$ cat src/rtl/cusp_pkg.sv
// Shared definitions for the cusp pulse shaper: default widths and filter
// constants, the two-state FSM encoding and the output saturation helper.
package cusp_pkg;

    localparam int ADC_W_DEF     = 12;
    localparam int ACC_W_DEF     = 32;
    localparam int OUT_W_DEF     = 16;
    localparam int K_DEF         = 11;
    localparam int L_DEF         = 5;
    localparam int M1_DEF        = 16;
    localparam int M2_DEF        = 1;
    localparam int OUT_SHIFT_DEF = 4;

    // Working width for the saturation compare; holds any ACC_W up to 64.
    localparam int SAT_W = 64;

    typedef enum logic {
        PRIME = 1'b0,
        RUN   = 1'b1
    } cusp_state_t;

    typedef struct packed {
        logic clamp_hi;
        logic clamp_lo;
    } sat_t;

    // Decide whether a sign-extended value fits a signed out_w-bit field,
    // reporting which rail it must be clamped to when it does not.
    function automatic sat_t saturate(input logic signed [SAT_W-1:0] t,
                                      input int                      out_w);
        logic signed [SAT_W-1:0] one_v;
        logic signed [SAT_W-1:0] max_v;
        logic signed [SAT_W-1:0] min_v;
        sat_t                    r;
        one_v      = SAT_W'(1'b1);
        max_v      = (one_v <<< (out_w - 1)) - one_v;
        min_v      = ~max_v;
        r.clamp_hi = (t > max_v);
        r.clamp_lo = (t < min_v);
        return r;
    endfunction

endpackage

$ cat src/rtl/cusp_shaper_param_if.sv
// Sample-in / filtered-sample-out bundle of the cusp shaper.
interface cusp_shaper_param_if
    import cusp_pkg::*;
#(
    parameter int ADC_W = ADC_W_DEF,
    parameter int OUT_W = OUT_W_DEF
);
    logic                    in_valid;
    logic [ADC_W-1:0]        input_data;
    logic                    out_valid;
    logic signed [OUT_W-1:0] output_data;
    logic                    primed;
    logic                    ovf;

    modport master (
        output in_valid, input_data,
        input  out_valid, output_data, primed, ovf
    );

    modport slave (
        input  in_valid, input_data,
        output out_valid, output_data, primed, ovf
    );
endinterface

$ cat src/rtl/cusp_delay_line.sv
// Enable-gated shift register; dout is the entry written DEPTH shifts ago.
module cusp_delay_line #(
    parameter int DEPTH = 11,
    parameter int WIDTH = 12
) (
    input  logic             clk,
    input  logic             rst_n,
    input  logic             clr,
    input  logic             en,
    input  logic [WIDTH-1:0] din,
    output logic [WIDTH-1:0] dout
);
    logic [DEPTH-1:0][WIDTH-1:0] line_q;
    logic [DEPTH-1:0][WIDTH-1:0] line_d;

    // Next contents: flush on clear, shift on enable, otherwise hold.
    always_comb begin
        line_d = line_q;
        if (clr) begin
            line_d = '0;
        end else if (en) begin
            line_d[0] = din;
            for (int i = 1; i < DEPTH; i++) begin
                line_d[i] = line_q[i-1];
            end
        end else begin
            line_d = line_q;
        end
    end

    // Storage for the delay line.
    always_ff @(posedge clk or negedge rst_n) begin
        if (!rst_n) begin
            line_q <= '0;
        end else begin
            line_q <= line_d;
        end
    end

    assign dout = line_q[DEPTH-1];
endmodule

$ cat src/rtl/cusp_shaper_param.sv
// Parametrised cusp-like pulse shaper: delay/difference stage, p integrator,
// q/s integrators, then scaled and saturated output register.
module cusp_shaper_param
    import cusp_pkg::*;
#(
    parameter int ADC_W     = ADC_W_DEF,
    parameter int ACC_W     = ACC_W_DEF,
    parameter int OUT_W     = OUT_W_DEF,
    parameter int K         = K_DEF,
    parameter int L         = L_DEF,
    parameter int M1        = M1_DEF,
    parameter int M2        = M2_DEF,
    parameter int OUT_SHIFT = OUT_SHIFT_DEF
) (
    input logic                clk,
    input logic                reset,
    input logic                clear,
    cusp_shaper_param_if.slave bus
);
    localparam int                      CNT_W      = $clog2(K + L + 2);
    localparam logic [CNT_W-1:0]        PRIME_LAST = CNT_W'(K + L);
    localparam logic signed [ACC_W-1:0] K_C        = ACC_W'(K);
    localparam logic signed [ACC_W-1:0] M1_C       = ACC_W'(M1);
    localparam logic signed [ACC_W-1:0] M2_C       = ACC_W'(M2);
    localparam logic signed [OUT_W-1:0] OUT_MAX    = {1'b0, {(OUT_W-1){1'b1}}};
    localparam logic signed [OUT_W-1:0] OUT_MIN    = {1'b1, {(OUT_W-1){1'b0}}};

    logic                    accept_s;
    logic [ADC_W-1:0]        v_old_s;
    logic signed [ACC_W-1:0] dl_old_s;
    logic signed [ACC_W-1:0] q_new_s;
    logic signed [ACC_W-1:0] t_s;
    logic signed [SAT_W-1:0] t_ext_s;
    sat_t                    sat_s;

    cusp_state_t             state_q, state_d;
    logic [CNT_W-1:0]        cnt_q, cnt_d;
    logic                    primed_q, primed_d;
    logic [ADC_W-1:0]        prev_q, prev_d;
    logic signed [ACC_W-1:0] dk_q, dk_d, dl_q, dl_d;
    logic signed [ACC_W-1:0] p_q, p_d, q_q, q_d, s_q, s_d;
    logic                    s1_vld_q, s1_vld_d, s1_run_q, s1_run_d;
    logic                    s2_vld_q, s2_vld_d, s3_vld_q, s3_vld_d;
    logic                    out_vld_q, out_vld_d, ovf_q, ovf_d;
    logic signed [OUT_W-1:0] out_q, out_d;

    // A restart in the same cycle wins over an incoming sample.
    assign accept_s = bus.in_valid & ~clear;

    cusp_delay_line #(.DEPTH(K), .WIDTH(ADC_W)) u_sample_line (
        .clk (clk), .rst_n(reset), .clr(clear), .en(accept_s),
        .din (bus.input_data), .dout(v_old_s)
    );

    // dl values enter the history as they leave stage 1, so the tail is dl(n-L).
    cusp_delay_line #(.DEPTH(L), .WIDTH(ACC_W)) u_dl_line (
        .clk (clk), .rst_n(reset), .clr(clear), .en(s1_vld_q),
        .din (dl_q), .dout(dl_old_s)
    );

    // Priming FSM next state: count accepted samples until the history is full.
    always_comb begin
        state_d = state_q;
        cnt_d   = cnt_q;
        if (clear) begin
            state_d = PRIME;
            cnt_d   = '0;
        end else if (accept_s && (state_q == PRIME)) begin
            cnt_d = cnt_q + CNT_W'(1'b1);
            if (cnt_q == PRIME_LAST) begin
                state_d = RUN;
            end else begin
                state_d = PRIME;
            end
        end else begin
            state_d = state_q;
            cnt_d   = cnt_q;
        end
        primed_d = (state_d == RUN);
    end

    // Priming FSM registers with registered primed flag.
    always_ff @(posedge clk or negedge reset) begin
        if (!reset) begin
            state_q  <= PRIME;
            cnt_q    <= '0;
            primed_q <= 1'b0;
        end else begin
            state_q  <= state_d;
            cnt_q    <= cnt_d;
            primed_q <= primed_d;
        end
    end

    // Stage 1: difference terms; tag samples that complete the priming window.
    always_comb begin
        prev_d   = prev_q;
        dk_d     = dk_q;
        dl_d     = dl_q;
        s1_vld_d = 1'b0;
        s1_run_d = 1'b0;
        if (clear) begin
            prev_d = '0;
            dk_d   = '0;
            dl_d   = '0;
        end else if (accept_s) begin
            prev_d   = bus.input_data;
            dk_d     = ACC_W'(bus.input_data) - ACC_W'(v_old_s);
            dl_d     = ACC_W'(bus.input_data) - ACC_W'(prev_q);
            s1_vld_d = 1'b1;
            s1_run_d = (state_q == RUN) || (cnt_q == PRIME_LAST);
        end else begin
            s1_vld_d = 1'b0;
            s1_run_d = 1'b0;
        end
    end

    // Stages 2 and 3: p integrator, then q and s (s uses the freshly updated q).
    always_comb begin
        q_new_s  = q_q + M2_C * p_q;
        p_d      = p_q;
        q_d      = q_q;
        s_d      = s_q;
        s2_vld_d = 1'b0;
        s3_vld_d = 1'b0;
        if (clear) begin
            p_d = '0;
            q_d = '0;
            s_d = '0;
        end else begin
            if (s1_vld_q && s1_run_q) begin
                p_d      = p_q + dk_q - K_C * dl_old_s;
                s2_vld_d = 1'b1;
            end else begin
                s2_vld_d = 1'b0;
            end
            if (s2_vld_q) begin
                q_d      = q_new_s;
                s_d      = s_q + q_new_s + M1_C * p_q;
                s3_vld_d = 1'b1;
            end else begin
                s3_vld_d = 1'b0;
            end
        end
    end

    // Stage 4: scale, clamp to the output range and record any clamping.
    always_comb begin
        t_s       = s_q >>> OUT_SHIFT;
        t_ext_s   = SAT_W'(t_s);
        sat_s     = saturate(t_ext_s, OUT_W);
        out_d     = out_q;
        ovf_d     = ovf_q;
        out_vld_d = 1'b0;
        if (clear) begin
            out_d = '0;
            ovf_d = 1'b0;
        end else if (s3_vld_q) begin
            out_vld_d = 1'b1;
            ovf_d     = ovf_q | sat_s.clamp_hi | sat_s.clamp_lo;
            if (sat_s.clamp_hi) begin
                out_d = OUT_MAX;
            end else if (sat_s.clamp_lo) begin
                out_d = OUT_MIN;
            end else begin
                out_d = t_s[OUT_W-1:0];
            end
        end else begin
            out_vld_d = 1'b0;
        end
    end

    // Datapath and output registers.
    always_ff @(posedge clk or negedge reset) begin
        if (!reset) begin
            prev_q    <= '0;
            dk_q      <= '0;
            dl_q      <= '0;
            s1_vld_q  <= 1'b0;
            s1_run_q  <= 1'b0;
            p_q       <= '0;
            s2_vld_q  <= 1'b0;
            q_q       <= '0;
            s_q       <= '0;
            s3_vld_q  <= 1'b0;
            out_vld_q <= 1'b0;
            out_q     <= '0;
            ovf_q     <= 1'b0;
        end else begin
            prev_q    <= prev_d;
            dk_q      <= dk_d;
            dl_q      <= dl_d;
            s1_vld_q  <= s1_vld_d;
            s1_run_q  <= s1_run_d;
            p_q       <= p_d;
            s2_vld_q  <= s2_vld_d;
            q_q       <= q_d;
            s_q       <= s_d;
            s3_vld_q  <= s3_vld_d;
            out_vld_q <= out_vld_d;
            out_q     <= out_d;
            ovf_q     <= ovf_d;
        end
    end

    assign bus.out_valid   = out_vld_q;
    assign bus.output_data = out_q;
    assign bus.primed      = primed_q;
    assign bus.ovf         = ovf_q;
endmodule
$ cat src/flat_wrapper.sv
// flat-port wrapper written by rule: the top's interface ports become plain ports
module cusp_shaper_param_flat import cusp_pkg::*;
#(
    parameter int ADC_W     = ADC_W_DEF,
    parameter int ACC_W     = ACC_W_DEF,
    parameter int OUT_W     = OUT_W_DEF,
    parameter int K         = K_DEF,
    parameter int L         = L_DEF,
    parameter int M1        = M1_DEF,
    parameter int M2        = M2_DEF,
    parameter int OUT_SHIFT = OUT_SHIFT_DEF
)
  (clk, reset, clear, bus_in_valid, bus_input_data, bus_out_valid, bus_output_data, bus_primed, bus_ovf);
  cusp_shaper_param_if #(.ADC_W(ADC_W), .OUT_W(OUT_W)) bus_i ();
  input logic clk;
  input logic reset;
  input logic clear;
  input wire logic [$bits(bus_i.in_valid)-1:0] bus_in_valid;
  input wire logic [$bits(bus_i.input_data)-1:0] bus_input_data;
  output wire logic [$bits(bus_i.out_valid)-1:0] bus_out_valid;
  output wire logic [$bits(bus_i.output_data)-1:0] bus_output_data;
  output wire logic [$bits(bus_i.primed)-1:0] bus_primed;
  output wire logic [$bits(bus_i.ovf)-1:0] bus_ovf;
  assign bus_i.in_valid = bus_in_valid;
  assign bus_i.input_data = bus_input_data;
  assign bus_out_valid = bus_i.out_valid;
  assign bus_output_data = bus_i.output_data;
  assign bus_primed = bus_i.primed;
  assign bus_ovf = bus_i.ovf;
  cusp_shaper_param #(.ADC_W(ADC_W), .ACC_W(ACC_W), .OUT_W(OUT_W), .K(K), .L(L), .M1(M1), .M2(M2), .OUT_SHIFT(OUT_SHIFT)) u_core (.clk(clk), .reset(reset), .clear(clear), .bus(bus_i));
endmodule
$ cat config.mk
export PLATFORM = asap7
export DESIGN_NAME = cusp_shaper_param_flat
export DESIGN_NICKNAME = d
export VERILOG_FILES = /design/src/rtl/cusp_pkg.sv /design/src/rtl/cusp_shaper_param_if.sv /design/src/rtl/cusp_delay_line.sv /design/src/rtl/cusp_shaper_param.sv /design/src/flat_wrapper.sv
export SDC_FILE = /design/constraint.sdc
export NUM_CORES = 1
export LEC_CHECK = 0
export ABC_CLOCK_PERIOD_IN_PS = 1254
export BUFFER_PORTS_ARGS = -buffer_cell BUFx3_ASAP7_75t_R
export CORE_ASPECT_RATIO = 0.8
export CORE_UTILIZATION = 50
export CORNER = WC
export DETAILED_ROUTE_END_ITERATION = 16
export GPL_TIMING_DRIVEN = 0
export PLACE_DENSITY_LB_ADDON = 0.08
export SLEW_MARGIN = 15
export SYNTH_ARGS = -nofsm -noshare
export SYNTH_HDL_FRONTEND = slang
export SYNTH_SLANG_ARGS = --single-unit
$ cat constraint.sdc
# times in ps, capacitances in fF
create_clock -name clk -period 1254 [get_ports clk]
set_input_delay 125.4 -clock clk [delete_from_list [all_inputs] [get_ports clk]]
set_output_delay 125.4 -clock clk [all_outputs]
set_load 3 [all_outputs]
==> impl_metrics.xml, run 1 <==
<?xml version="1.0" encoding="UTF-8"?>
<metrics>
  <group name="synthesis">
    <metric name="synth.yosys.seq_area_share" unit="%">36.3</metric>
    <metric name="synthDominantAreaCellType" unit="">DFFASRHQNx1_ASAP7_75t_R</metric>
    <metric name="synth.top_cells.by_area" unit="">DFFASRHQNx1_ASAP7_75t_R 36%, OA211x2_ASAP7_75t_R 7.5%, NAND2x1_ASAP7_75t_R 7.1%</metric>
    <metric name="average_cell_area_after_synthesis" unit="um^2">0.141</metric>
    <metric name="ys_async_sr_fraction" unit="%">100</metric>
    <metric name="area_share_of_the_leading_cell_type_in_the_synthesized_netlist" unit="%">36.3</metric>
    <metric name="synth_cell_type_count" unit="">41</metric>
    <metric name="post_synth_top_flop" unit="">DFFASRHQNx1_ASAP7_75t_R</metric>
    <metric name="ys_seq_elements" unit="">347</metric>
    <metric name="postSynthCellCount" unit="">2569</metric>
    <metric name="synth_warnings" unit="">1</metric>
    <metric name="netlist_area" unit="um^2">362</metric>
  </group>
  <group name="cells_and_area">
    <metric name="layoutNonFillerInstCount" unit="">3220</metric>
    <metric name="synthToLayoutAreaGrowth" unit="%">9.98</metric>
    <metric name="finish.net_count" unit="">3110</metric>
    <metric name="sequential_cell_area" unit="um^2">132</metric>
    <metric name="final_common_cell" unit="">BUFx2_ASAP7_75t_R</metric>
    <metric name="layout.cells.most_common_list" unit="">353 x BUFx2_ASAP7_75t_R, 347 x DFFASRHQNx1_ASAP7_75t_R, 347 x TIEHIx1_ASAP7_75t_R</metric>
    <metric name="final_layout_size_suffix_gt1_share" unit="%">41.3</metric>
    <metric name="diodes_inserted" unit="">0</metric>
    <metric name="multi_input_area" unit="um^2">191</metric>
    <metric name="fillCellCount" unit="">3742</metric>
  </group>
  <group name="worst_setup_path">
    <metric name="reg2reg_from" unit="">u_core.p_q[0]</metric>
    <metric name="cp_max_fo" unit="">8</metric>
    <metric name="worst_path_max_delay_cell" unit="">FAx1_ASAP7_75t_R</metric>
    <metric name="worstSetupPathType" unit="">reg -&gt; reg</metric>
    <metric name="r2r-end" unit="">u_core.s_q[31]</metric>
    <metric name="reg2reg_depth" unit="">24</metric>
    <metric name="r2r_setup_slack" unit="ps">35</metric>
    <metric name="critPathRequiredTime" unit="ps">1355</metric>
    <metric name="cp-start-kind" unit="">flop</metric>
    <metric name="critical_path.cell_chain" unit="">BUFx3 -&gt; NOR2x1 -&gt; FAx1 -&gt; MAJx2 -&gt; OA211x2 -&gt; OR4x1 -&gt; AO22x1 -&gt; OA21x2 -&gt; OAI21x1 -&gt; NAND3x1 -&gt; AND2x2 -&gt; OAI21x1 -&gt; XOR2x2 -&gt; FAx1 -&gt; XOR2x2 -&gt; AND2x2 -&gt; INVx1 -&gt; OR3x1 -&gt; OR2x2 -&gt; OR2x2 -&gt; OA211x2 -&gt; OA211x2 -&gt; XNOR2x2 -&gt; AOI21x1</metric>
    <metric name="critical_path.most_common_cell" unit="">OA211x2_ASAP7_75t_R</metric>
    <metric name="endpoint_kind" unit="">flop</metric>
    <metric name="arrival" unit="ps">1320</metric>
    <metric name="crit_path_max_incr_delay" unit="ps">105</metric>
  </group>
  <group name="drt">
    <metric name="wl" unit="um">6980</metric>
    <metric name="firstDrtPassIters" unit="">4</metric>
    <metric name="route.antenna.remaining_nets" unit="">0</metric>
    <metric name="dr.first_iter.drc_count" unit="">598</metric>
    <metric name="drt-vias-per-instance" unit="">7.18</metric>
    <metric name="num_vias" unit="">23100</metric>
    <metric name="m3_wirelength" unit="um">3560</metric>
    <metric name="m2Wirelength" unit="um">2850</metric>
    <metric name="routedWlPerCell" unit="um">2.17</metric>
    <metric name="m4RoutedLength" unit="um">472</metric>
    <metric name="drc" unit="">0</metric>
  </group>
  <group name="pwr">
    <metric name="worst_ir_drop_vdd" unit="mV">1.08</metric>
    <metric name="powerDensity" unit="nW/um^2">1570</metric>
    <metric name="power" unit="uW">624</metric>
    <metric name="total_leakage_power" unit="nW">4320</metric>
  </group>
  <group name="grt">
    <metric name="groute.layer.m4.usage" unit="%">1.45</metric>
    <metric name="globalRoute.totalOverflow" unit="">0</metric>
    <metric name="grt_util_all_layers" unit="%">10.0</metric>
    <metric name="grt-busiest-layer" unit="">M2</metric>
    <metric name="number_of_global_route_vias_before_repair" unit="">20900</metric>
    <metric name="groute.layer.m2.usage" unit="%">24.8</metric>
    <metric name="grt_start_max_net_pins" unit="">81</metric>
    <metric name="global_route.usage.m3" unit="%">21.4</metric>
    <metric name="first_pass_grt_wire_length" unit="um">11000</metric>
  </group>
  <group name="sta">
    <metric name="timing.final.max_slew_violations" unit="">0</metric>
    <metric name="timing.slew.headroom" unit="%">26.5</metric>
    <metric name="finalHoldViolations" unit="">0</metric>
    <metric name="fin_skew" unit="ps">15.4</metric>
    <metric name="setup-violations-final" unit="">0</metric>
    <metric name="timing.setup.tns" unit="ps">0</metric>
    <metric name="min_period" unit="ps">1219</metric>
    <metric name="rsz_0062_raised_after_global_routing" unit="">false</metric>
    <metric name="worst-slew-pin-transition" unit="ps">235</metric>
    <metric name="final.period_utilization" unit="%">97.2</metric>
    <metric name="max_freq" unit="MHz">820</metric>
  </group>
  <group name="placed_design">
    <metric name="dp_cells" unit="">3175</metric>
    <metric name="hpwlAfterDp" unit="um">5480</metric>
    <metric name="placement.io_buffers" unit="">28</metric>
    <metric name="globalplace.congestion" unit="">0.590</metric>
  </group>
  <group name="floorplanning">
    <metric name="top_level_ports" unit="">35</metric>
    <metric name="core_area" unit="um^2">713</metric>
    <metric name="rows" unit="">88</metric>
    <metric name="fp.dieArea" unit="um^2">837</metric>
    <metric name="initial_core_util" unit="%">50.8</metric>
    <metric name="die-width" unit="um">32.1</metric>
    <metric name="die_y_extent" unit="um">26.1</metric>
  </group>
  <group name="worst_hold_path">
    <metric name="timing.hold.worst.class" unit="">in -&gt; async</metric>
  </group>
  <group name="clock_tree">
    <metric name="tritoncts_clock_tree" unit="">built</metric>
    <metric name="clock_latency" unit="ps">136</metric>
    <metric name="clock_tree_root_driver_cell" unit="">BUFx8_ASAP7_75t_R</metric>
    <metric name="cts_inserted_buffers" unit="">21</metric>
    <metric name="htree_levels" unit="">1</metric>
    <metric name="cts-root-to-sink-buffers" unit="">3</metric>
    <metric name="cts.sinks" unit="">347</metric>
    <metric name="clk_slew_on_worst_s_h_paths" unit="ps">25</metric>
  </group>
  <group name="status">
    <metric name="status" unit="">complete, no violations</metric>
  </group>
  <group name="job">
    <metric name="cap_violations" unit="">0</metric>
  </group>
</metrics>
cell usage after synthesis (4+ instances only):
cell type	count
DFFASRHQNx1_ASAP7_75t_R	347
BUFx2_ASAP7_75t_R	343
INVx1_ASAP7_75t_R	318
NAND2x1_ASAP7_75t_R	292
OA211x2_ASAP7_75t_R	232
XNOR2x2_ASAP7_75t_R	136
XOR2x2_ASAP7_75t_R	115
MAJx2_ASAP7_75t_R	111
FAx1_ASAP7_75t_R	108
OR2x2_ASAP7_75t_R	68
OA21x2_ASAP7_75t_R	66
OAI22x1_ASAP7_75t_R	63
AND2x2_ASAP7_75t_R	48
NOR2x1_ASAP7_75t_R	48
OAI21x1_ASAP7_75t_R	45
AO21x1_ASAP7_75t_R	44
OR3x1_ASAP7_75t_R	36
AO22x1_ASAP7_75t_R	34
AND3x1_ASAP7_75t_R	25
AOI21x1_ASAP7_75t_R	15
OA31x2_ASAP7_75t_R	10
OR4x1_ASAP7_75t_R	9
AND4x1_ASAP7_75t_R	7
OA22x2_ASAP7_75t_R	7
AOI211x1_ASAP7_75t_R	4
BUFx6f_ASAP7_75t_R	4
state kept, by name, indices dropped and copies added (netlist names):
signal	count
u_core.u_sample_line.line_q	120
u_core.u_dl_line.line_q	52
u_core.p_q	32
u_core.q_q	32
u_core.s_q	32
u_core.bus.output_data	16
u_core.dk_q	13
u_core.dl_q	13
u_core.u_dl_line.dout	13
u_core.u_sample_line.dout	12
u_core.cnt_q	5
u_core.bus.out_valid	1
u_core.bus.ovf	1
u_core.s1_run_q	1
u_core.s1_vld_q	1
u_core.s2_vld_q	1
u_core.s3_vld_q	1
u_core.state_q	1
layer usage:
| metal | share of wire [%] | up-vias |
|---|---|---|
| M2 | 41 | 13600 |
| M1 | - | 8456 |
| M7 | 0 | - |
| M4 | 6.8 | 54 |
| M6 | 0 | 0 |
| M5 | 1.4 | 0 |
| M3 | 51 | 971 |
critical path: cells and delay by family, from the launching register on:
family	cells	cell delay [ps]
compound gates	8	342
xor+xnor	3	166
fa+ha+maj	3	208
buf+inv	2	59
flops	1	86
simple gates	8	322
worst max path at each step:
| stage | start | endpoint | cells after the start |
|---|---|---|---|
| 2_1_floorplan | u_core.p_q[1] | u_core.s_q[31] | 23 |
| 3_3_place_gp | u_core.p_q[1] | u_core.s_q[31] | 23 |
| 3_5_place_dp | u_core.p_q[1] | u_core.s_q[31] | 23 |
| 4_1_cts | u_core.q_q[0] | u_core.s_q[31] | 23 |
| 5_1_grt | u_core.p_q[0] | u_core.s_q[31] | 24 |
| 6_report | u_core.p_q[0] | u_core.s_q[31] | 24 |
power by group:
group	internal (mW)	switching [mW]
clock network	0.101	0.0918
registers	0.173	0.00874
logic	0.134	0.112
cell families after synthesis:
| logic type | Yosys count | share of synthesized area (%) |
|---|---|---|
| adders and majority gates | 219 | 10.1 |
| DFF | 347 | 36.3 |
| xor gates and xnor gates | 254 | 11.3 |
| AOI/OAI and AO/OA | 536 | 18.0 |
| buffers and inverters | 668 | 11.0 |
| and+or+nand+nor | 544 | 13.3 |
| other | 1 | 0.0121 |
through the flow:
| stage | setup WS (ps) | utilization (%) | instance area [um^2] | hold WS, ps |
|---|---|---|---|---|
| final | 34.6 | 55.9 | 399 | 13.8 |
| after global routing | 0.0614 | 55.9 | 399 | 6.49 |
| after CTS | 14.9 | 55.8 | 398 | 11.3 |
| after detailed placement | -74.2 | 54.6 | 390 | 82.5 |
| after global placement | -67.1 | 54.2 | 386 | 82.1 |
| after floorplan | 18.0 | - | 377 | 79.1 |
area by class of cell:
cell class                 count  share of cell area (%)
timing repair buffer          48                    1.59
tie                          347                    3.81
clock inverter                 8                   0.187
tap                          221                    1.62
multi-input combinational   1553                    47.9
sequential                   347                    33.0
clock buffer                  28                    1.88
inverter                     318                    3.50
buffer                       350                    6.49
what timing repair did:
item,CTS,global route
hold buffers,1,0
gates resized for setup,1,0
setup endpoints to repair,3,1
pin swaps,1,1
hold endpoints to repair,30,0
setup buffers,3,5
Note: power is estimated with default switching activity, not from simulation.
==> inputs of run 2 (changes only) <==
REMOVE_ABC_BUFFERS = 1   (was default)
SETUP_SLACK_MARGIN = 15.0   (was default)
==> run 2 against run 1 <==
Register-to-register slack improved by 5 ps. Clock skew fell by 2.2 ps. Non-clock buffer count fell by 279. Fmax rose by 0.45%. Cell count fell by 8.6%. Sequential power barely moved. Worst hold slack improved by 0.075 ps. Clock power barely moved. Critical endpoint unchanged. Worst setup slack improved by 5.4 ps. Via count fell by 8.2%. First-iteration DRC count rose by 12%.
==> impl_metrics.xml, run 2 (synthesis results as in run 1) <==
<?xml version="1.0" encoding="UTF-8"?>
<metrics>
  <group name="drt">
    <metric name="m3_wirelength" unit="um">2930</metric>
    <metric name="routedWlPerCell" unit="um">2.00</metric>
    <metric name="drc" unit="">0</metric>
    <metric name="drt-vias-per-instance" unit="">7.21</metric>
    <metric name="wl" unit="um">5880</metric>
    <metric name="route.antenna.remaining_nets" unit="">0</metric>
    <metric name="m4RoutedLength" unit="um">340</metric>
    <metric name="dr.first_iter.drc_count" unit="">670</metric>
    <metric name="firstDrtPassIters" unit="">4</metric>
    <metric name="m2Wirelength" unit="um">2530</metric>
    <metric name="num_vias" unit="">21200</metric>
  </group>
  <group name="floorplanning">
    <metric name="rows" unit="">88</metric>
    <metric name="initial_core_util" unit="%">50.8</metric>
    <metric name="fp.dieArea" unit="um^2">837</metric>
    <metric name="die_y_extent" unit="um">26.1</metric>
    <metric name="core_area" unit="um^2">713</metric>
    <metric name="top_level_ports" unit="">35</metric>
    <metric name="die-width" unit="um">32.1</metric>
  </group>
  <group name="cells_and_area">
    <metric name="synthToLayoutAreaGrowth" unit="%">5.94</metric>
    <metric name="layout.cells.most_common_list" unit="">347 x DFFASRHQNx1_ASAP7_75t_R, 347 x TIEHIx1_ASAP7_75t_R, 311 x INVx1_ASAP7_75t_R</metric>
    <metric name="finish.net_count" unit="">2831</metric>
    <metric name="largest-register" unit="">u_core.u_sample_line.line_q</metric>
    <metric name="largest_reg_flops" unit="">120</metric>
    <metric name="finalInstanceArea" unit="um^2">384</metric>
    <metric name="final_layout_size_suffix_gt1_share" unit="%">35.5</metric>
    <metric name="largest_registers" unit="">u_core.u_sample_line.line_q x120, u_core.u_dl_line.line_q x52</metric>
    <metric name="diodes_inserted" unit="">0</metric>
  </group>
  <group name="clock_tree">
    <metric name="clk_slew_on_worst_s_h_paths" unit="ps">23</metric>
    <metric name="clock_tree_root_driver_cell" unit="">BUFx8_ASAP7_75t_R</metric>
    <metric name="tritoncts_clock_tree" unit="">built</metric>
    <metric name="cts_inserted_buffers" unit="">21</metric>
    <metric name="htree_levels" unit="">1</metric>
    <metric name="clock_latency" unit="ps">134</metric>
    <metric name="cts-root-to-sink-buffers" unit="">3</metric>
    <metric name="cts.sinks" unit="">347</metric>
  </group>
  <group name="placed_design">
    <metric name="placement.cell_area" unit="um^2">374</metric>
    <metric name="placement.io_buffers" unit="">34</metric>
    <metric name="hpwlAfterDp" unit="um">4360</metric>
    <metric name="globalplace.congestion" unit="">0.565</metric>
  </group>
  <group name="worst_hold_path">
    <metric name="timing.hold.worst.class" unit="">in -&gt; async</metric>
  </group>
  <group name="sta">
    <metric name="timing.setup.tns" unit="ps">0</metric>
    <metric name="final.period_utilization" unit="%">96.8</metric>
    <metric name="hold-worst-slack" unit="ps">13.9</metric>
    <metric name="setup-violations-final" unit="">0</metric>
    <metric name="worst-slew-pin-transition" unit="ps">234</metric>
    <metric name="finalHoldViolations" unit="">0</metric>
    <metric name="rsz_0062_raised_after_global_routing" unit="">false</metric>
    <metric name="timing.slew.headroom" unit="%">26.9</metric>
    <metric name="fin_skew" unit="ps">13.2</metric>
    <metric name="max_freq" unit="MHz">824</metric>
    <metric name="min_period" unit="ps">1214</metric>
    <metric name="timing.final.max_slew_violations" unit="">0</metric>
  </group>
  <group name="worst_setup_path">
    <metric name="endpoint_kind" unit="">flop</metric>
    <metric name="crit_path_start" unit="">u_core.q_q[0]</metric>
    <metric name="critical_path.cell_chain" unit="">NOR2x1 -&gt; FAx1 -&gt; MAJx2 -&gt; OA211x2 -&gt; OR4x1 -&gt; AO22x1 -&gt; OA21x2 -&gt; OAI21x1 -&gt; NAND3x1 -&gt; AND2x2 -&gt; OAI21x1 -&gt; XOR2x2 -&gt; FAx1 -&gt; XOR2x2 -&gt; AND2x2 -&gt; INVx1 -&gt; OR3x1 -&gt; OR2x2 -&gt; OR2x2 -&gt; OA211x2 -&gt; OA211x2 -&gt; XNOR2x2 -&gt; AOI21x1</metric>
    <metric name="cp-start-kind" unit="">flop</metric>
    <metric name="arrival" unit="ps">1312</metric>
    <metric name="reg2reg_from" unit="">u_core.q_q[0]</metric>
    <metric name="r2r_setup_slack" unit="ps">40</metric>
    <metric name="worstSetupPathType" unit="">reg -&gt; reg</metric>
    <metric name="crit_path_max_incr_delay" unit="ps">116</metric>
    <metric name="critPathRequiredTime" unit="ps">1352</metric>
    <metric name="critical_path.most_common_cell" unit="">OA211x2_ASAP7_75t_R</metric>
    <metric name="cp_max_fo" unit="">5</metric>
    <metric name="worst_path_max_delay_cell" unit="">DFFASRHQNx1_ASAP7_75t_R</metric>
  </group>
  <group name="job">
    <metric name="cap_violations" unit="">0</metric>
  </group>
  <group name="pwr">
    <metric name="powerDensity" unit="nW/um^2">1590</metric>
    <metric name="total_leakage_power" unit="nW">4040</metric>
    <metric name="worst_ir_drop_vdd" unit="mV">1.28</metric>
  </group>
  <group name="grt">
    <metric name="number_of_global_route_vias_before_repair" unit="">19800</metric>
    <metric name="grt_start_max_net_pins" unit="">81</metric>
    <metric name="globalRoute.totalOverflow" unit="">0</metric>
    <metric name="first_pass_grt_wire_length" unit="um">9790</metric>
    <metric name="grt_util_all_layers" unit="%">8.55</metric>
  </group>
  <group name="status">
    <metric name="status" unit="">complete, no violations</metric>
  </group>
</metrics>
-- run 2: path summary, 6_finish.rpt --
kind | endpoint | cells past startpoint
worst min register to register | u_core.bus.output_data[9] | 1
worst max register to register | u_core.s_q[31] | 23
min in group clk | u_core.s_q[27] | 2
worst min-delay path | u_core.s_q[31] | 2
max in group asynchronous | u_core.u_sample_line.line_q[60] | 4
worst max-delay path | u_core.s_q[31] | 23
-- run 2: area by class of cell --
cell class | instances | area, um^2
tie | 347 | 15.2
fill | 3565 | 330
sequential | 347 | 132
inverter | 318 | 14.1
clock buffer | 29 | 7.38
timing repair buffer | 119 | 17.2
tap | 221 | 6.44
multi-input combinational | 1553 | 191
clock inverter | 9 | 1.01
-- run 2: what timing repair did --
| item | 4_1_cts | 5_1_grt |
|---|---|---|
| hold buffers | 1 | 0 |
| setup endpoints to repair | 3 | 1 |
| endpoints found under the hold margin | 20 | 0 |
| resized for setup | 1 | 0 |
| setup buffers | 4 | 9 |
| pin swaps | 2 | 4 |
-- run 2: report_power, final --
group          switching [mW]  leakage (nW)  internal (mW)
registers             0.00965           678          0.173
logic                   0.106          3200          0.128
clock network          0.0917           170         0.0989
total                   0.207          4040          0.400
-- run 2: metal layers --
layer / up-vias / GRT usage [%] / share of wire (%)
M1: 7904 / - / -
M2: 12600 / 22.2 / 43
M3: 682 / 17.4 / 50
M4: 45 / 1.30 / 5.8
M5: 0 / 0.824 / 1.3
M6: 0 / 0 / 0
M7: - / 0 / 0
-- run 2: through the flow --
| stage | utilization [%] | std cells | power, mW | setup slack (ps) |
|---|---|---|---|---|
| floorplan | - | 2565 | 0.399 | -213 |
| global placement | 50.6 | 2820 | 0.429 | -950 |
| detailed placement | 52.5 | 2889 | 0.424 | -73.9 |
| CTS | 53.7 | 2932 | 0.616 | 18.5 |
| global route | 53.8 | 2943 | 0.636 | 8.23 |
| finish | 53.8 | 2943 | 0.611 | 40.0 |
-- run 2: worst max-delay path, delay by kind of cell, from the launching register on --
kind | cells | cell delay (ps)
DFF | 1 | 116
and+or+nand+nor | 8 | 329
xor gates and xnor gates | 3 | 161
AOI/OAI and AO/OA | 8 | 343
buffers and inverters | 1 | 13
adders and majority gates | 3 | 214
==> inputs of run 3 (changes only) <==
CORE_UTILIZATION = 30   (was 50)
SKIP_CTS_REPAIR_TIMING = 1   (was default)
==> run 3 against run 2 <==
Sequential power about the same. First-iteration DRC count fell by 15%. Die area grew 61%. Count of clock-buffer cells in the layout is 2 higher. Largest power group unchanged. Fmax rose by 0.99%. Clock power up 13%. Highest routed layer unchanged. Core utilization decreased by 21 points.
==> impl_metrics.xml, run 3 (synthesis results as in run 1) <==
<?xml version="1.0" encoding="UTF-8"?>
<metrics>
  <group name="clock_tree">
    <metric name="cts.sinks" unit="">347</metric>
    <metric name="clock_latency" unit="ps">147</metric>
    <metric name="cts-root-to-sink-buffers" unit="">3</metric>
    <metric name="tritoncts_clock_tree" unit="">built</metric>
    <metric name="clock_tree_root_driver_cell" unit="">BUFx8_ASAP7_75t_R</metric>
    <metric name="clk_slew_on_worst_s_h_paths" unit="ps">25</metric>
    <metric name="cts_inserted_buffers" unit="">23</metric>
    <metric name="htree_levels" unit="">1</metric>
  </group>
  <group name="cells_and_area">
    <metric name="multi_input_area" unit="um^2">191</metric>
    <metric name="largest_registers" unit="">u_core.u_sample_line.line_q x120, u_core.u_dl_line.line_q x52</metric>
    <metric name="sequential_cell_area" unit="um^2">132</metric>
    <metric name="layoutNonFillerInstCount" unit="">3027</metric>
    <metric name="layout.core_utilization" unit="%">32.5</metric>
    <metric name="fillCellCount" unit="">5481</metric>
    <metric name="finalInstanceArea" unit="um^2">389</metric>
    <metric name="largest_reg_flops" unit="">120</metric>
    <metric name="synthToLayoutAreaGrowth" unit="%">7.26</metric>
    <metric name="final_layout_size_suffix_gt1_share" unit="%">36.0</metric>
    <metric name="largest-register" unit="">u_core.u_sample_line.line_q</metric>
    <metric name="layout.cells.most_common_list" unit="">347 x DFFASRHQNx1_ASAP7_75t_R, 347 x TIEHIx1_ASAP7_75t_R, 311 x INVx1_ASAP7_75t_R</metric>
    <metric name="finish.net_count" unit="">2849</metric>
    <metric name="diodes_inserted" unit="">0</metric>
  </group>
  <group name="pwr">
    <metric name="powerDensity" unit="nW/um^2">1640</metric>
    <metric name="total_leakage_power" unit="nW">4110</metric>
    <metric name="worst_ir_drop_vdd" unit="mV">0.799</metric>
    <metric name="power" unit="uW">636</metric>
  </group>
  <group name="drt">
    <metric name="routedWlPerCell" unit="um">2.21</metric>
    <metric name="route.antenna.remaining_nets" unit="">0</metric>
    <metric name="m4RoutedLength" unit="um">280</metric>
    <metric name="drt-vias-per-instance" unit="">6.98</metric>
    <metric name="num_vias" unit="">21100</metric>
    <metric name="drc" unit="">0</metric>
    <metric name="firstDrtPassIters" unit="">4</metric>
    <metric name="dr.first_iter.drc_count" unit="">569</metric>
    <metric name="m2Wirelength" unit="um">3160</metric>
    <metric name="m3_wirelength" unit="um">3130</metric>
    <metric name="wl" unit="um">6690</metric>
  </group>
  <group name="sta">
    <metric name="timing.final.max_slew_violations" unit="">0</metric>
    <metric name="timing.setup.tns" unit="ps">0</metric>
    <metric name="rsz_0062_raised_after_global_routing" unit="">false</metric>
    <metric name="worst-slew-pin-transition" unit="ps">237</metric>
    <metric name="max_freq" unit="MHz">832</metric>
    <metric name="fin_skew" unit="ps">20.6</metric>
    <metric name="hold-worst-slack" unit="ps">27.8</metric>
    <metric name="setup-violations-final" unit="">0</metric>
    <metric name="timing.slew.headroom" unit="%">25.8</metric>
    <metric name="final_ws_setup" unit="ps">51.9</metric>
    <metric name="min_period" unit="ps">1202</metric>
    <metric name="final.period_utilization" unit="%">95.9</metric>
    <metric name="finalHoldViolations" unit="">0</metric>
  </group>
  <group name="worst_setup_path">
    <metric name="cp_max_fo" unit="">5</metric>
    <metric name="critPathRequiredTime" unit="ps">1360</metric>
    <metric name="worstSetupPathType" unit="">reg -&gt; reg</metric>
    <metric name="cp-start-kind" unit="">flop</metric>
    <metric name="endpoint_kind" unit="">flop</metric>
    <metric name="arrival" unit="ps">1308</metric>
  </group>
  <group name="worst_hold_path">
    <metric name="timing.hold.worst.class" unit="">in -&gt; reg</metric>
  </group>
  <group name="placed_design">
    <metric name="place_worst_setup_slack" unit="ps">-85.5</metric>
    <metric name="placement.io_buffers" unit="">34</metric>
    <metric name="globalplace.congestion" unit="">0.562</metric>
    <metric name="placement.cell_area" unit="um^2">377</metric>
    <metric name="dp_cells" unit="">2958</metric>
    <metric name="hpwlAfterDp" unit="um">4890</metric>
  </group>
  <group name="floorplanning">
    <metric name="core_area" unit="um^2">1200</metric>
    <metric name="die-width" unit="um">40.9</metric>
    <metric name="die_y_extent" unit="um">33.1</metric>
    <metric name="initial_core_util" unit="%">30.3</metric>
    <metric name="top_level_ports" unit="">35</metric>
    <metric name="rows" unit="">114</metric>
    <metric name="fp.dieArea" unit="um^2">1350</metric>
  </group>
  <group name="grt">
    <metric name="number_of_global_route_vias_before_repair" unit="">19900</metric>
    <metric name="first_pass_grt_wire_length" unit="um">10700</metric>
    <metric name="grt_start_max_net_pins" unit="">73</metric>
    <metric name="grt_util_all_layers" unit="%">5.96</metric>
    <metric name="globalRoute.totalOverflow" unit="">0</metric>
  </group>
  <group name="job">
    <metric name="cap_violations" unit="">0</metric>
  </group>
  <group name="status">
    <metric name="status" unit="">complete, no violations</metric>
  </group>
</metrics>
[run 3: cell types whose count changed in the layout (fill, tap and decap cells not counted), sizes merged]
cell     previous run  this run
CKINVDC             1         2
BUF               148       166
[run 3: layout make-up]
class                      instances  share of cell area, %
multi-input combinational       1553                   49.1
sequential                       347                   33.8
timing repair buffer             135                   4.81
tie                              347                   3.91
inverter                         318                   3.62
clock buffer                      31                   2.15
tap                              286                   2.15
clock inverter                    10                  0.383
[run 3: metal layers]
metal / up-vias / part of all wire (%) / global-route usage [%]
M1: 7940 / - / -
M2: 12600 / 47 / 15.9
M3: 549 / 47 / 11.5
M4: 55 / 4.2 / 0.983
M5: 0 / 1.7 / 0.742
M6: 0 / 0 / 0
M7: - / 0 / 0
[run 3: path summary, 6_finish.rpt]
path	start	to	slack, ps	cells past startpoint
max in group asynchronous	reset	u_core.u_sample_line.line_q[16]	885	6
min in group asynchronous	reset	u_core.s_q[26]	31	3
min	bus_input_data[1]	u_core.u_sample_line.line_q[1]	28	2
min reg2reg	u_core.bus.output_data[4]	u_core.bus.output_data[4]	81	1
max reg2reg	u_core.q_q[0]	u_core.s_q[31]	52	23
max	u_core.q_q[0]	u_core.s_q[31]	52	23
[run 3: critical path, stage by stage, from the launching register on]
cell and delay (ps):
DFFASRHQNx1_ASAP7_75t_R 115, NOR2x1_ASAP7_75t_R 34, FAx1_ASAP7_75t_R 37, MAJx2_ASAP7_75t_R 51, OA211x2_ASAP7_75t_R 57, OR4x1_ASAP7_75t_R 61
AO22x2_ASAP7_75t_R 47, OA21x2_ASAP7_75t_R 47, OAI21x1_ASAP7_75t_R 28, NAND3x1_ASAP7_75t_R 21, AND2x2_ASAP7_75t_R 41, OAI21x1_ASAP7_75t_R 22
XOR2x2_ASAP7_75t_R 51, FAx1_ASAP7_75t_R 125, XOR2x2_ASAP7_75t_R 77, AND2x2_ASAP7_75t_R 36, INVx1_ASAP7_75t_R 14, OR3x1_ASAP7_75t_R 52
OR2x2_ASAP7_75t_R 41, OR2x2_ASAP7_75t_R 34, OA211x2_ASAP7_75t_R 54, OA211x2_ASAP7_75t_R 58, XNOR2x2_ASAP7_75t_R 43, AOI21x1_ASAP7_75t_R 17
[run 3: power breakdown]
| group | total (mW) | internal [mW] | switching (mW) |
|---|---|---|---|
| clock | 0.215 | 0.114 | 0.100 |
| sequential | 0.183 | 0.173 | 0.00953 |
| combinational | 0.238 | 0.128 | 0.106 |
